`src/rtl/vend_pkg.sv`:
```
// vend_pkg: shared types and constants for the vending coin-path controller.
//   state_t      controller states
//   COIN_*       2-bit coin acceptor codes
//   VAL_*        coin values in cents
//   coin_value() maps a coin code to its value; cancel and none are worth 0
package vend_pkg;

   typedef enum logic [1:0] {
      IDLE     = 2'd0,
      COLLECT  = 2'd1,
      DISPENSE = 2'd2,
      CHANGE   = 2'd3
   } state_t;

   localparam logic [1:0] COIN_NONE   = 2'b00;
   localparam logic [1:0] COIN_NICKEL = 2'b01;
   localparam logic [1:0] COIN_DIME   = 2'b10;
   localparam logic [1:0] COIN_CANCEL = 2'b11;

   localparam int VAL_NICKEL = 5;
   localparam int VAL_DIME   = 10;

   function automatic int coin_value(input logic [1:0] code);
      int val;
      case (code)
         COIN_NICKEL: val = VAL_NICKEL;
         COIN_DIME:   val = VAL_DIME;
         COIN_NONE:   val = 0;
         default:     val = 0;
      endcase
      return val;
   endfunction

endpackage

```
`src/rtl/vend_change_gen.sv`:
```
// vend_change_gen: greedy change payout, one coin per cycle.
// Fed the amount still owed each cycle; while step is high it issues a
// registered dime pulse if 10 or more is owed, otherwise a nickel pulse if
// 5 is owed, and reports the amount remaining after that coin.
//   clk, rstn    clock, async active-low reset
//   step         payout active this cycle
//   amount       amount currently owed (cents)
//   amount_next  amount owed after this cycle's coin
//   done         nothing left to pay
//   dime/nickel  1-cycle eject pulses
module vend_change_gen
   import vend_pkg::*;
#(
   parameter int CREDIT_W = 6
) (
   input  logic                clk,
   input  logic                rstn,
   input  logic                step,
   input  logic [CREDIT_W-1:0] amount,
   output logic [CREDIT_W-1:0] amount_next,
   output logic                done,
   output logic                dime,
   output logic                nickel
);

   localparam logic [CREDIT_W-1:0] DIME_C   = CREDIT_W'(VAL_DIME);
   localparam logic [CREDIT_W-1:0] NICKEL_C = CREDIT_W'(VAL_NICKEL);

   logic pick_dime;
   logic pick_nickel;

   always_comb begin
      pick_dime   = 1'b0;
      pick_nickel = 1'b0;
      amount_next = amount;
      if (amount >= DIME_C) begin
         pick_dime   = 1'b1;
         amount_next = amount - DIME_C;
      end else if (amount >= NICKEL_C) begin
         pick_nickel = 1'b1;
         amount_next = amount - NICKEL_C;
      end
   end

   assign done = (amount == '0);

   always_ff @(posedge clk or negedge rstn) begin
      if (!rstn) begin
         dime   <= 1'b0;
         nickel <= 1'b0;
      end else begin
         dime   <= step & pick_dime;
         nickel <= step & pick_nickel;
      end
   end

endmodule

```
`src/rtl/vend_ctrl.sv`:
```
// vend_ctrl: vending machine coin-path controller.
// Accumulates credit from the coin acceptor, starts a dispense when an item
// is requested with enough credit, handshakes with the dispenser, then pays
// back remaining credit one coin per cycle. All outputs are registered.
// Optional macro VEND_TIMEOUT_EN adds a dispenser ack timeout with a fault
// pulse and full refund; without it DISPENSE waits indefinitely.
//   clk, rstn    clock, async active-low reset
//   coin         acceptor code: 00 none, 01 nickel, 10 dime, 11 cancel
//   sel          item request (level)
//   disp_ack     dispenser done
//   disp_req     dispense request, held until disp_ack
//   chg_nickel   eject one nickel (pulse)
//   chg_dime     eject one dime (pulse)
//   coin_reject  inserted coin refused (pulse)
//   credit       current credit in cents
//   busy         dispensing or paying change
//   fault        ack timeout (pulse, VEND_TIMEOUT_EN only)
//
// state    | meaning
// ---------+--------------------------------------------
// IDLE     | no credit
// COLLECT  | credit > 0, accepting coins / sel / cancel
// DISPENSE | disp_req high, waiting for disp_ack
// CHANGE   | paying back credit, one coin per cycle
module vend_ctrl
   import vend_pkg::*;
#(
   parameter int PRICE       = 15,
   parameter int MAX_CREDIT  = 40,
   parameter int CREDIT_W    = 6,
   parameter int ACK_TIMEOUT = 255
) (
   input  logic                clk,
   input  logic                rstn,
   input  logic [1:0]          coin,
   input  logic                sel,
   input  logic                disp_ack,
   output logic                disp_req,
   output logic                chg_nickel,
   output logic                chg_dime,
   output logic                coin_reject,
   output logic [CREDIT_W-1:0] credit,
`ifdef VEND_TIMEOUT_EN
   output logic                fault,
`endif
   output logic                busy
);

   localparam logic [CREDIT_W-1:0] PRICE_C = CREDIT_W'(PRICE);
   localparam logic [CREDIT_W:0]   MAX_C   = (CREDIT_W+1)'(MAX_CREDIT);

   if ((PRICE % 5) != 0 || (MAX_CREDIT % 5) != 0 || PRICE > MAX_CREDIT ||
       MAX_CREDIT >= (1 << CREDIT_W) || ACK_TIMEOUT < 1) begin : g_param_check
      $error("vend_ctrl: inconsistent PRICE/MAX_CREDIT/CREDIT_W/ACK_TIMEOUT");
   end

   state_t              state, state_n;
   logic [CREDIT_W-1:0] credit_n;
   logic                disp_req_n;
   logic                reject_n;
   logic                fault_n;
   logic [CREDIT_W-1:0] coin_val;
   logic [CREDIT_W:0]   coin_sum;
   logic                is_coin;
   logic [CREDIT_W-1:0] chg_amount_next;
   logic                chg_done;
   logic                tmr_expired;

   assign coin_val = CREDIT_W'(coin_value(coin));
   assign is_coin  = (coin == COIN_NICKEL) || (coin == COIN_DIME);
   // One extra bit so an over-ceiling coin cannot wrap before the compare.
   assign coin_sum = {1'b0, credit} + {1'b0, coin_val};

`ifdef VEND_TIMEOUT_EN
   localparam int TMR_W = $clog2(ACK_TIMEOUT + 1);
   localparam logic [TMR_W-1:0] TMR_LOAD = TMR_W'(ACK_TIMEOUT - 1);

   // Down-counter loaded on DISPENSE entry; terminal count 0 marks the last
   // cycle in which disp_ack can still arrive.
   logic [TMR_W-1:0] tmr;

   always_ff @(posedge clk or negedge rstn) begin
      if (!rstn) begin
         tmr <= '0;
      end else if (state != DISPENSE) begin
         tmr <= TMR_LOAD;
      end else if (tmr != '0) begin
         tmr <= tmr - 1'b1;
      end
   end

   assign tmr_expired = (tmr == '0);
`else
   assign tmr_expired = 1'b0;
`endif

   vend_change_gen #(
      .CREDIT_W (CREDIT_W)
   ) u_change_gen (
      .clk         (clk),
      .rstn        (rstn),
      .step        (state == CHANGE),
      .amount      (credit),
      .amount_next (chg_amount_next),
      .done        (chg_done),
      .dime        (chg_dime),
      .nickel      (chg_nickel)
   );

   always_comb begin
      state_n    = state;
      credit_n   = credit;
      disp_req_n = disp_req;
      reject_n   = 1'b0;
      fault_n    = 1'b0;
      case (state)
         IDLE, COLLECT: begin
            if (state == COLLECT && coin == COIN_CANCEL) begin
               state_n = CHANGE;
            end else if (sel && credit >= PRICE_C) begin
               // A coin arriving with a valid request loses to the request.
               credit_n   = credit - PRICE_C;
               state_n    = DISPENSE;
               disp_req_n = 1'b1;
               reject_n   = is_coin;
            end else if (is_coin) begin
               if (coin_sum <= MAX_C) begin
                  credit_n = coin_sum[CREDIT_W-1:0];
                  state_n  = COLLECT;
               end else begin
                  reject_n = 1'b1;
               end
            end
         end
         DISPENSE: begin
            reject_n = is_coin;
            if (disp_ack) begin
               disp_req_n = 1'b0;
               state_n    = (credit != '0) ? CHANGE : IDLE;
            end else if (tmr_expired) begin
               disp_req_n = 1'b0;
               fault_n    = 1'b1;
               credit_n   = credit + PRICE_C;
               state_n    = CHANGE;
            end
         end
         CHANGE: begin
            reject_n = is_coin;
            if (chg_done) begin
               state_n = IDLE;
            end else begin
               credit_n = chg_amount_next;
            end
         end
         default: begin
            state_n    = IDLE;
            credit_n   = '0;
            disp_req_n = 1'b0;
         end
      endcase
   end

   always_ff @(posedge clk or negedge rstn) begin
      if (!rstn) begin
         state       <= IDLE;
         credit      <= '0;
         disp_req    <= 1'b0;
         coin_reject <= 1'b0;
         busy        <= 1'b0;
      end else begin
         state       <= state_n;
         credit      <= credit_n;
         disp_req    <= disp_req_n;
         coin_reject <= reject_n;
         busy        <= (state_n == DISPENSE) || (state_n == CHANGE);
      end
   end

`ifdef VEND_TIMEOUT_EN
   always_ff @(posedge clk or negedge rstn) begin
      if (!rstn) begin
         fault <= 1'b0;
      end else begin
         fault <= fault_n;
      end
   end
`else
   logic unused_fault;
   assign unused_fault = fault_n;
`endif

endmodule

```
`config.mk`:
```
export PLATFORM = asap7
export DESIGN_NAME = vend_ctrl
export DESIGN_NICKNAME = d
export VERILOG_FILES = /design/src/rtl/vend_pkg.sv /design/src/rtl/vend_change_gen.sv /design/src/rtl/vend_ctrl.sv
export SDC_FILE = /design/constraint.sdc
export NUM_CORES = 1
export LEC_CHECK = 0
export BUFFER_PORTS_ARGS = -buffer_cell BUFx4_ASAP7_75t_R
export CAP_MARGIN = 20
export CORE_ASPECT_RATIO = 1.4
export CORE_MARGIN = 2.5
export CORE_UTILIZATION = 37
export CORNER = BC
export DETAILED_ROUTE_END_ITERATION = 8
export PLACE_DENSITY = 0.63
export SETUP_SLACK_MARGIN = 30.0
export SLEW_MARGIN = 30
export SYNTH_ARGS = -nofsm -noshare
export SYNTH_HDL_FRONTEND = slang
export SYNTH_SLANG_ARGS = --single-unit
```
`constraint.sdc`:
```
# times in ps, capacitances in fF
create_clock -name clk -period 310 [get_ports clk]
set_clock_uncertainty 20 [all_clocks]
set_input_delay 0 -clock clk [delete_from_list [all_inputs] [get_ports clk]]
set_output_delay 0 -clock clk [all_outputs]
set_load 1 [all_outputs]
```
==> impl_results.md, run 1 <==
* Synth Cell Area at just under 20 sq um
* Total of max-cap violations at 0
* Global Route Usage Sum at 0.0366
* Final nets at between 200 and 250
* Yosys warns at 1
* Global route overflow at 0
* Reg clk slew, reported paths at between 10 and 15 ps
* Fin crit share at 0.866
* CTS tree: done
* # rows at 31
* HP Class: in2async
* H-tree depth at 1
* Yosys cell types at 39
* GPL Wtd Cong at ~0.5
* Routed vias/inst at about 6.2
* Critical path type: reg2reg
* Share of cells above drive strength 1 at 0.403
* Final slew viol count at 0
* Post-synthesis sequential element count at 12
* RR Endpoint: credit[5]
* Required @ worst endpoint at around 310 ps
* Dpl ws at about 37 ps
* DP Wirelength at roughly 360 um
* CTS Buffer Depth at 2
* R2R Path Start: credit[3]
* Maximum vdd ir drop at around 3.5 mV
* I/O pin count at 17
* Power Density at about 31000 nW/um^2
* DRC at 0
* Clock insertion delay at the later pin of the skew report at 30 ps
* Die X at roughly 11 um
* Reg2Reg Depth at 7
* Largest net degree at the start of global routing at 13
* Worst-Margin Slew at roughly 74 ps
* Drt first pass iters at 2
* CTS Buf Count at 3
* R2R setup slack at just over 40 ps
* Core Area at 51.1 sq um
* CTS sink count at 12
* Outcome: finished clean
* Synthesis-to-layout area growth at 24.1%
* Mapped Avg Cell Area at roughly 0.12 sq um
* Worst Setup Start Kind: flip-flop
* Vias in the first global route at approximately 1600
* Main synth FF type: DFFASRHQNx1
* Post-Synthesis Cells at about 170
* Die ar. at around 150 sq um
* Port Buf Inserts at 16
* DP Area at around 23 sq um
* Max_slew headroom at 0.770
* Synth async-reset ratio at 1.00
* First-pass GRT wire length at around 730 um
* Setup-failing EPs final at 0
* ANT cells at 0
* Hold Fails Final Rpt at 0
* Worst Path Arrival at roughly 270 ps
* CP Capture Type: flip-flop
* Final wirelength at 452 um
* Routed Antenna Nets at 0
* CP max FO at 8
* Leakage power at between 10 and 15 nW
* Unrepaired setup endpoints after global routing: no
* WHS at 0.859 ps
* WL per Instance at between 1.5 and 2 um
* Initial Utilization at 0.383
* Seq/Total Area, Yosys at 0.232
* Setup Total Neg Slack at 0 ps
* Fmax at roughly 3700 MHz
* Minimum clock period at around 270 ps
* Die Y at 13.6 um
* Final Worst Setup Slack at ~41 ps
* Initial DRC Count at 62
* Vias at ~1700
* CTS root buf: BUFx2
* Final Cell Area at 24.3 sq um
-- worst max path at each step --
| stage | from | to | slack, ps | depth (start not counted) |
|---|---|---|---|---|
| final | credit[3] | credit[5] | 41 | 7 |
| after global routing | credit[3] | credit[5] | 37 | 7 |
| after CTS | credit[1] | credit[5] | 35 | 7 |
| after detailed placement | credit[1] | credit[5] | 37 | 7 |
| after global placement | credit[1] | credit[5] | 40 | 7 |
| after floorplan | credit[0] | credit[5] | 66 | 8 |
-- power breakdown --
group	internal (mW)	leakage [nW]	switching, mW
clock	0.0131	0.130	0.0176
sequential	0.101	1.41	0.0290
combinational	0.321	11.8	0.281
-- through the flow --
| step | total power [mW] | utilization | instances |
|---|---|---|---|
| floorplan | 0.623 | - | 178 |
| global placement | 0.701 | 0.444 | 248 |
| detailed placement | 0.705 | 0.444 | 248 |
| CTS | 0.742 | 0.466 | 264 |
| global route | 0.791 | 0.476 | 268 |
| finish | 0.762 | 0.476 | 268 |
-- Yosys cell counts, types with 6 or more instances --
cell type    count  area share
DFFASRHQNx1     12        0.23
OA21x2           8       0.042
AND3x1          13       0.058
AO21x1          19       0.085
NAND2x1          7       0.031
BUFx2            6       0.022
AOI21x1          6       0.036
INVx1           20       0.045
AND2x2          10       0.045
-- cell families (layout without fill, tap and decap cells) --
logic type	Yosys count	after routing	synth area share
fa+ha+maj	1	1	0.00670
buf+inv	35	63	0.117
other cells	1	12	0.00223
simple gates	53	53	0.252
xor+xnor	6	6	0.0491
compound gates	59	59	0.341
flops	12	12	0.232
-- critical path, cell delays in order (launching register included) --
cell and delay, ps:
DFFASRHQNx1 59, INVx1 30, AND2x2 23, AO221x1 20, AO22x2 23, AOI221x1 30, AO211x2 28, AO32x2 20
-- final cells by class --
type                       count  area (sq um)
multi-input combinational    119          12.7
timing repair buffer          37          3.40
tap                           62          1.81
inverter                      23          1.09
sequential                    12          4.55
fill                         281          26.8
clock buffer                   3         0.219
tie                           12         0.525
-- layer usage --
metal  vias to the layer above  global-route usage  routed length [um]
M7                           -                   0                   0
M6                           0                   0                   0
M5                           0              0.0147                  15
M4                          13             0.00240                  22
M3                          72              0.0831                 252
M2                         919              0.0741                 162
M1                         662                   -                   -
-- flip-flops by register name, indices dropped and copies added (netlist names) --
name,count
disp_req,1
coin_reject,1
state,1
u_change_gen.nickel,1
u_change_gen.dime,1
busy,1
credit,6
-- placed cells by master, fill, tap and decap left out, drive strengths merged, types with 2 or more instances in the layout --
cell and instances:
AND2 10, AND3 13, AND4 2, AO21 21, AO22 2, AO221 4, AO32 5, AOI21 6
BUF 40, DFFASRHQN 12, INV 23, NAND2 8, NOR2 5, OA21 8, OA211 5, OA22 2
OAI21 2, OR2 2, OR3 5, OR4 5, OR5 2, TIEHI 12, XNOR2 5
-- timing repair --
item | in CTS | in global routing
setup buffers | 0 | 4
endpoints found under the setup margin | 0 | 1
hold endpoints to repair | 17 | 0
hold buffers | 13 | 0
resized for setup | 0 | 0
No activity file was read; power rests on OpenSTA's default activity.
==> inputs of run 2 (changes only) <==
ABC_AREA = 1   (was not set)
PLACE_DENSITY = 0.64   (was 0.63)
SETUP_SLACK_MARGIN = not set   (was 30.0)
==> impl_results.md, run 2 <==
* Biggest cell delay along the critical path at about 57 ps
* Fillers at 270
* Worst Setup Start Kind: flip-flop
* Largest net degree at the start of global routing at 13
* Cts repair resizes at 0
* Clock insertion delay at the later pin of the skew report at 30 ps
* Seq/Total Area, Yosys at 0.225
* CTS Buf Count at 3
* Number of setup buffers added after CTS at 0
* Worst Path Arrival at about 280 ps
* Sequential share of power at 0.169
* DRC at 0
* CP Capture Type: flip-flop
* R2R Path Start: credit[2]
* Required @ worst endpoint at slightly above 300 ps
* Total of max-cap violations at 0
* Top cells by area, synth: DFFASRHQNx1 (23%), NOR2x1 (9.1%), NAND2x1 (8.2%), OAI21x1 (6.9%), OA21x2 (5.6%)
* Final wirelength at ~410 um
* Fin cells at 270
* I/O pin count at 17
* Largest reg by FF count: credit
* Initial DRC Count at 13
* Psw at between 0.3 and 0.4 mW
* Die Y at around 14 um
* Die ar. at 154 sq um
* Synth Cell Area at between 20 and 25 sq um
* Max reg flops at 6
* Placed cell count at 258
* Outcome: finished clean
* ANT cells at 0
* Mapped Avg Cell Area at 0.118 sq um
* Core Area at roughly 52 sq um
* Highest-count cells in the layout ignoring fill and taps: INVx1 (22), NOR2x1 (21), NAND2x1 (19)
* DP Wirelength at around 360 um
* Setup-failing EPs final at 0
* Share of total power in the clock network at 0.043
* Main synth FF type: DFFASRHQNx1
* Cell Chain, Critical Path: INVx4 > AOI21x1 > NOR2x1 > NAND2x1 > OAI21x1 > NAND2x1 > NOR2x2 > INVx3 > NAND3x1 > AOI21x1 > NAND2x1 > OAI21x1
* HP Class: in2async
* Final nets at 216
* CTS Hold Bufs at 9
* Share of cells above drive strength 1 at 0.356
* Post-synthesis sequential element count at 12
* CTS Buffer Depth at 2
* WL per Instance at around 1.5 um
* Critical path's slowest cell: DFFASRHQNx1
* Reg clk slew, reported paths at 16 ps
* Most common cell in the netlist: INVx1
* Crit path top cell by count: NAND2x1
* Power Density at around 31000 nW/um^2
* Fin crit share at 0.909
* Net switching share of the total power at 0.494
* CP max FO at 9
* Synth area leader: DFFASRHQNx1
* H-tree depth at 1
* Pint at approximately 0.38 mW
* Global Route Usage Sum at 0.0345
* Hold Fails Final Rpt at 0
* Routed vias/inst at approximately 5.4
* Port Buf Inserts at 16
* Multi-input gate area at 12.9 sq um
* Synth async-reset ratio at 1.00
* WP buf/inv at 2
* Commonest non-fill, non-tap cell in the layout: INVx1
* Initial Utilization at 0.392
* CTS tree: done
* GPL Wtd Cong at about 0.5
* First-pass GRT wire length at about 680 um
* Fmax at 3550 MHz
* Worst-Margin Slew at approximately 77 ps
* Final slew viol count at 0
* Setup Total Neg Slack at 0 ps
* Largest delay share family, worst path: simple AND/OR/NAND/NOR gates
* Register area at 4.55 sq um
* Top cells by instance count after synthesis: INVx1 (22), NOR2x1 (21), NAND2x1 (19), DFFASRHQNx1 (12), OAI21x1 (12)
* Vias in the first global route at about 1400
* Logic gate share of total power at 0.788
* Critical path type: reg2reg
* Minimum clock period at 282 ps
* Synthesis-to-layout area growth at 21.4%
* Routed Antenna Nets at 0
* Yosys cell types at 34
* CP startpoint: credit[2]
* Vias at approximately 1500
* Leakage power at 13.2 nW
* CTS sink count at 12
* Drt first pass iters at 2
* Global route overflow at 0
* # rows at 31
* Unrepaired setup endpoints after global routing: no
* CTS root buf: BUFx2
* Post-synth top area share at 0.225
* Post-Synthesis Cells at ~170
* Maximum vdd ir drop at approximately 4.2 mV
* Yosys warns at 1
* Die X at 11.2 um
* Max_slew headroom at 0.759
run 2: area by class of cell:
class	instances	area share
timing repair buffer	30	0.111
tap	62	0.0738
clock buffer	3	0.00893
inverter	32	0.0714
multi-input combinational	119	0.527
tie	12	0.0214
sequential	12	0.186
run 2: final timing paths:
| path | end | slack, ps | depth (start not counted) |
|---|---|---|---|
| max reg2reg | credit[1] | 28 | 12 |
| max | credit[1] | 28 | 12 |
| min | coin_reject | 0.7 | 5 |
| min in group clk | credit[4] | 3 | 7 |
| max in group asynchronous | u_change_gen.dime | 258 | 5 |
| min reg2reg | disp_req | 26 | 2 |
run 2: power by group through the flow:
stage / registers (mW) / logic, mW / clock network [mW]
floorplan: 0.114 / 0.524 / 0
global placement: 0.129 / 0.591 / 0
detailed placement: 0.129 / 0.592 / 0
CTS: 0.128 / 0.599 / 0.0324
global route: 0.130 / 0.625 / 0.0343
finish: 0.127 / 0.594 / 0.0321
run 2: metal layers:
metal  vias to the layer above  global-route usage  part of all wire  routed length [um]
M7                           -                   0                 0                   0
M6                           0                   0                 0                   0
M5                           0              0.0159             0.036                  15
M4                          10             0.00661             0.051                  21
M3                          39              0.0739              0.53                 220
M2                         800              0.0692              0.38                 155
M1                         604                   -                 -                   -
run 2: worst register-to-register path, stage delays in order, from the launching register on:
cell         delay, ps
DFFASRHQNx1         57
INVx4               14
AOI21x1             14
NOR2x1              16
NAND2x1             14
OAI21x1             17
NAND2x1             18
NOR2x2              14
INVx3                9
NAND3x1             12
AOI21x1             37
NAND2x1             18
OAI21x1              9
run 2: logic make-up after synthesis:
group | after synthesis | share of synthesized area
other | 1 | 0.00217
flip-flops | 12 | 0.225
AO/OA/AOI/OAI | 46 | 0.254
XOR/XNOR | 8 | 0.0643
buffers and inverters | 39 | 0.132
AND/OR/NAND/NOR | 65 | 0.322
run 2: per-stage QoR:
stage	hold slack [ps]	power, mW	setup slack, ps	util	instance area, sq um
after global placement	-10.6	0.720	33.1	0.458	23.6
after CTS	1.50	0.759	29.7	0.475	24.5
after detailed placement	-10.6	0.721	31.8	0.458	23.6
after global routing	2.99	0.789	18.2	0.475	24.5
after floorplan	-36.9	0.638	42.6	-	20.7
final	0.721	0.754	28.3	0.475	24.5
==> inputs of run 3 (changes only) <==
CAP_MARGIN = 25   (was 20)
SYNTH_HIERARCHICAL = 1   (was not set)
SYNTH_MINIMUM_KEEP_SIZE = 0   (was not set)
==> impl_results.md, run 3 <==
* Outcome: finished clean
* GPL Wtd Cong at about 0.52
* DRC at 0
* Fmax at roughly 3600 MHz
* Routed vias/inst at around 5.5
* First-pass GRT wire length at about 780 um
* Adder-cell share of the synthesized area at 0
* Routed Antenna Nets at 0
* Top cells by area, synth: DFFASRHQNx1 (21%), NAND2x1 (13%), OAI21x1 (9.1%), NOR2x1 (6.0%), INVx1 (5.4%)
* CTS root buf: BUFx2
* Hold Fails Final Rpt at 0
* CTS sink count at 12
* Highest-count cells in the layout ignoring fill and taps: NAND2x1 (33), INVx1 (27), OAI21x1 (17)
* DP Wirelength at just under 400 um
* Power Density at approximately 32000 nW/um^2
* Worst Path Arrival at ~280 ps
* # rows at 32
* Worst Setup Start Kind: flip-flop
* Seq/Total Area, Yosys at 0.209
* Drt first pass iters at 2
* Setup-failing EPs final at 0
* Multi-input gate area at ~15 sq um
* Fin crit share at 0.903
* Cell Chain, Critical Path: NOR2x2 > NAND2x1 > NOR2x1 > INVx1 > NAND2x1 > OAI21x1 > AND2x2 > INVx2 > AOI21x1 > OAI21x1 > NAND2x1
* Top cells by instance count after synthesis: NAND2x1 (33), INVx1 (27), OAI21x1 (17), NOR2x1 (15)
* CTS Buf Count at 3
* Die ar. at ~160 sq um
* WL per Instance at between 1.5 and 2 um
* Reg clk slew, reported paths at around 16 ps
* Share of cells above drive strength 1 at 0.332
* Leakage power at 14.7 nW
* Placed cell count at 283
* Total of max-cap violations at 0
* Xor/xnor share of the synthesized area at 0.0522
* Synth Cell Area at around 22 sq um
* Fin util at 0.487
* Initial Utilization at 0.392
* CTS Buffer Depth at 2
* Largest net degree at the start of global routing at 14
* H-tree depth at 1
* Port Buf Inserts at 16
* Synthesis-to-layout area growth at 24.0%
* Max_slew headroom at 0.753
* Cts repair resizes at 0
* Final nets at about 240
* Synth area leader: DFFASRHQNx1
* Compound-Gate Fraction of Synth Area at 0.274
* Max reg flops at 6
* Commonest non-fill, non-tap cell in the layout: NAND2x1
* HP Class: in2async
* Area fraction in and, or, nand and nor cells after synthesis at 0.355
* Post-synthesis sequential element count at 12
* Worst-Margin Slew at about 79 ps
* Maximum vdd ir drop at about 3.6 mV
* Biggest cell delay along the critical path at around 60 ps
* CP max FO at 7
* Vias in the first global route at 1630
* CP Capture Type: flip-flop
* Unrepaired setup endpoints after global routing: no
* Clock insertion delay at the later pin of the skew report at between 30 and 40 ps
* Minimum clock period at ~280 ps
* Critical path type: reg2reg
* Post-Synthesis Cells at ~190
* Main synth FF type: DFFASRHQNx1
* Yosys warns at 33
* Fillers at between 300 and 400
* Setup Total Neg Slack at 0 ps
* Most common cell in the netlist: NAND2x1
* Final slew viol count at 0
* Global Route Usage Sum at 0.0364
* Final wirelength at 464 um
* Register area at between 4 and 5 sq um
* Die Y at between 10 and 15 um
* CTS tree: done
* Largest reg by FF count: credit
* ANT cells at 0
* Core Area at around 56 sq um
* Yosys cell types at 31
* Fin cells at approximately 300
* Crit path top cell by count: NAND2x1
* Initial DRC Count at 17
* I/O pin count at 17
* Die X at 11.5 um
* Mapped Avg Cell Area at approximately 0.11 sq um
* Vias at 1653
* Critical path's slowest cell: DFFASRHQNx1
* Post-synth top area share at 0.209
* Largest family of logic cells by synthesized area: simple AND/OR/NAND/NOR gates
* Global route overflow at 0
* Required @ worst endpoint at about 300 ps
* Synth async-reset ratio at 1.00
-- run 3: cell count changes after synthesis, moves of 5 or more --
| cell | delta |
|---|---|
| NAND2x1 | +14 |
| NOR2x1 | -6 |
| INVx1 | +5 |
| OAI21x1 | +5 |
-- run 3: per-stage QoR --
| step | hold slack [ps] | worst slack [ps] | total power, mW | cell area, sq um |
|---|---|---|---|---|
| floorplan | -36.9 | 44.1 | 0.708 | 22.2 |
| global placement | -10.7 | 35.0 | 0.821 | 25.9 |
| detailed placement | -10.6 | 32.9 | 0.823 | 25.9 |
| CTS | 1.04 | 30.5 | 0.862 | 27.0 |
| global route | 1.22 | 21.0 | 0.897 | 27.0 |
| finish | 0.431 | 30.2 | 0.855 | 27.0 |
-- run 3: timing repair --
action / 4_1_cts / 5_1_grt
hold buffers: 13 / 0
setup buffers: 0 / 0
endpoints found under the hold margin: 16 / 0
-- run 3: cells by family after synthesis --
family,Yosys count
DFF,12
buffers and inverters,41
and+or+nand+nor,76
AOI/OAI and AO/OA,53
xor gates and xnor gates,7
other,2
-- run 3: per-layer routing --
metal | global-route usage | vias up | routed length, um
M6 | 0 | 0 | 0
M1 | - | 686 | -
M5 | 0.0162 | 0 | 21
M7 | 0 | - | 0
M3 | 0.0842 | 45 | 255
M4 | 0.00633 | 14 | 22
M2 | 0.0676 | 908 | 164
-- run 3: final timing paths --
check,startpoint,to,slack (ps),cells after the start
min in group clk,sel,credit[4],2,6
setup / recovery,credit[0],credit[4],30,11
hold / removal,rstn,coin_reject,0.4,5
max in group asynchronous,rstn,credit[2],256,5
hold reg to reg,state[0],state[0],38,2
setup reg to reg,credit[0],credit[4],30,11
-- run 3: layout make-up --
type,instances,share of cell area
inverters,37,0.0712
well taps,64,0.0691
repair buffers,35,0.115
flip-flops and latches,12,0.168
multi-input cells,136,0.549
tie cells,12,0.0194
clock buffers,3,0.00809
-- run 3: worst max-delay path: cells and delay by family, from the launching register on --
kind	cells	cell delay, ps
flip-flops	1	60
AND/OR/NAND/NOR	6	97
AO/OA/AOI/OAI	3	63
buffers and inverters	2	24
-- run 3: power breakdown --
group | internal, mW | switching, mW
logic | 0.298 | 0.387
clock network | 0.0131 | 0.0191
registers | 0.0981 | 0.0402
total | 0.409 | 0.446
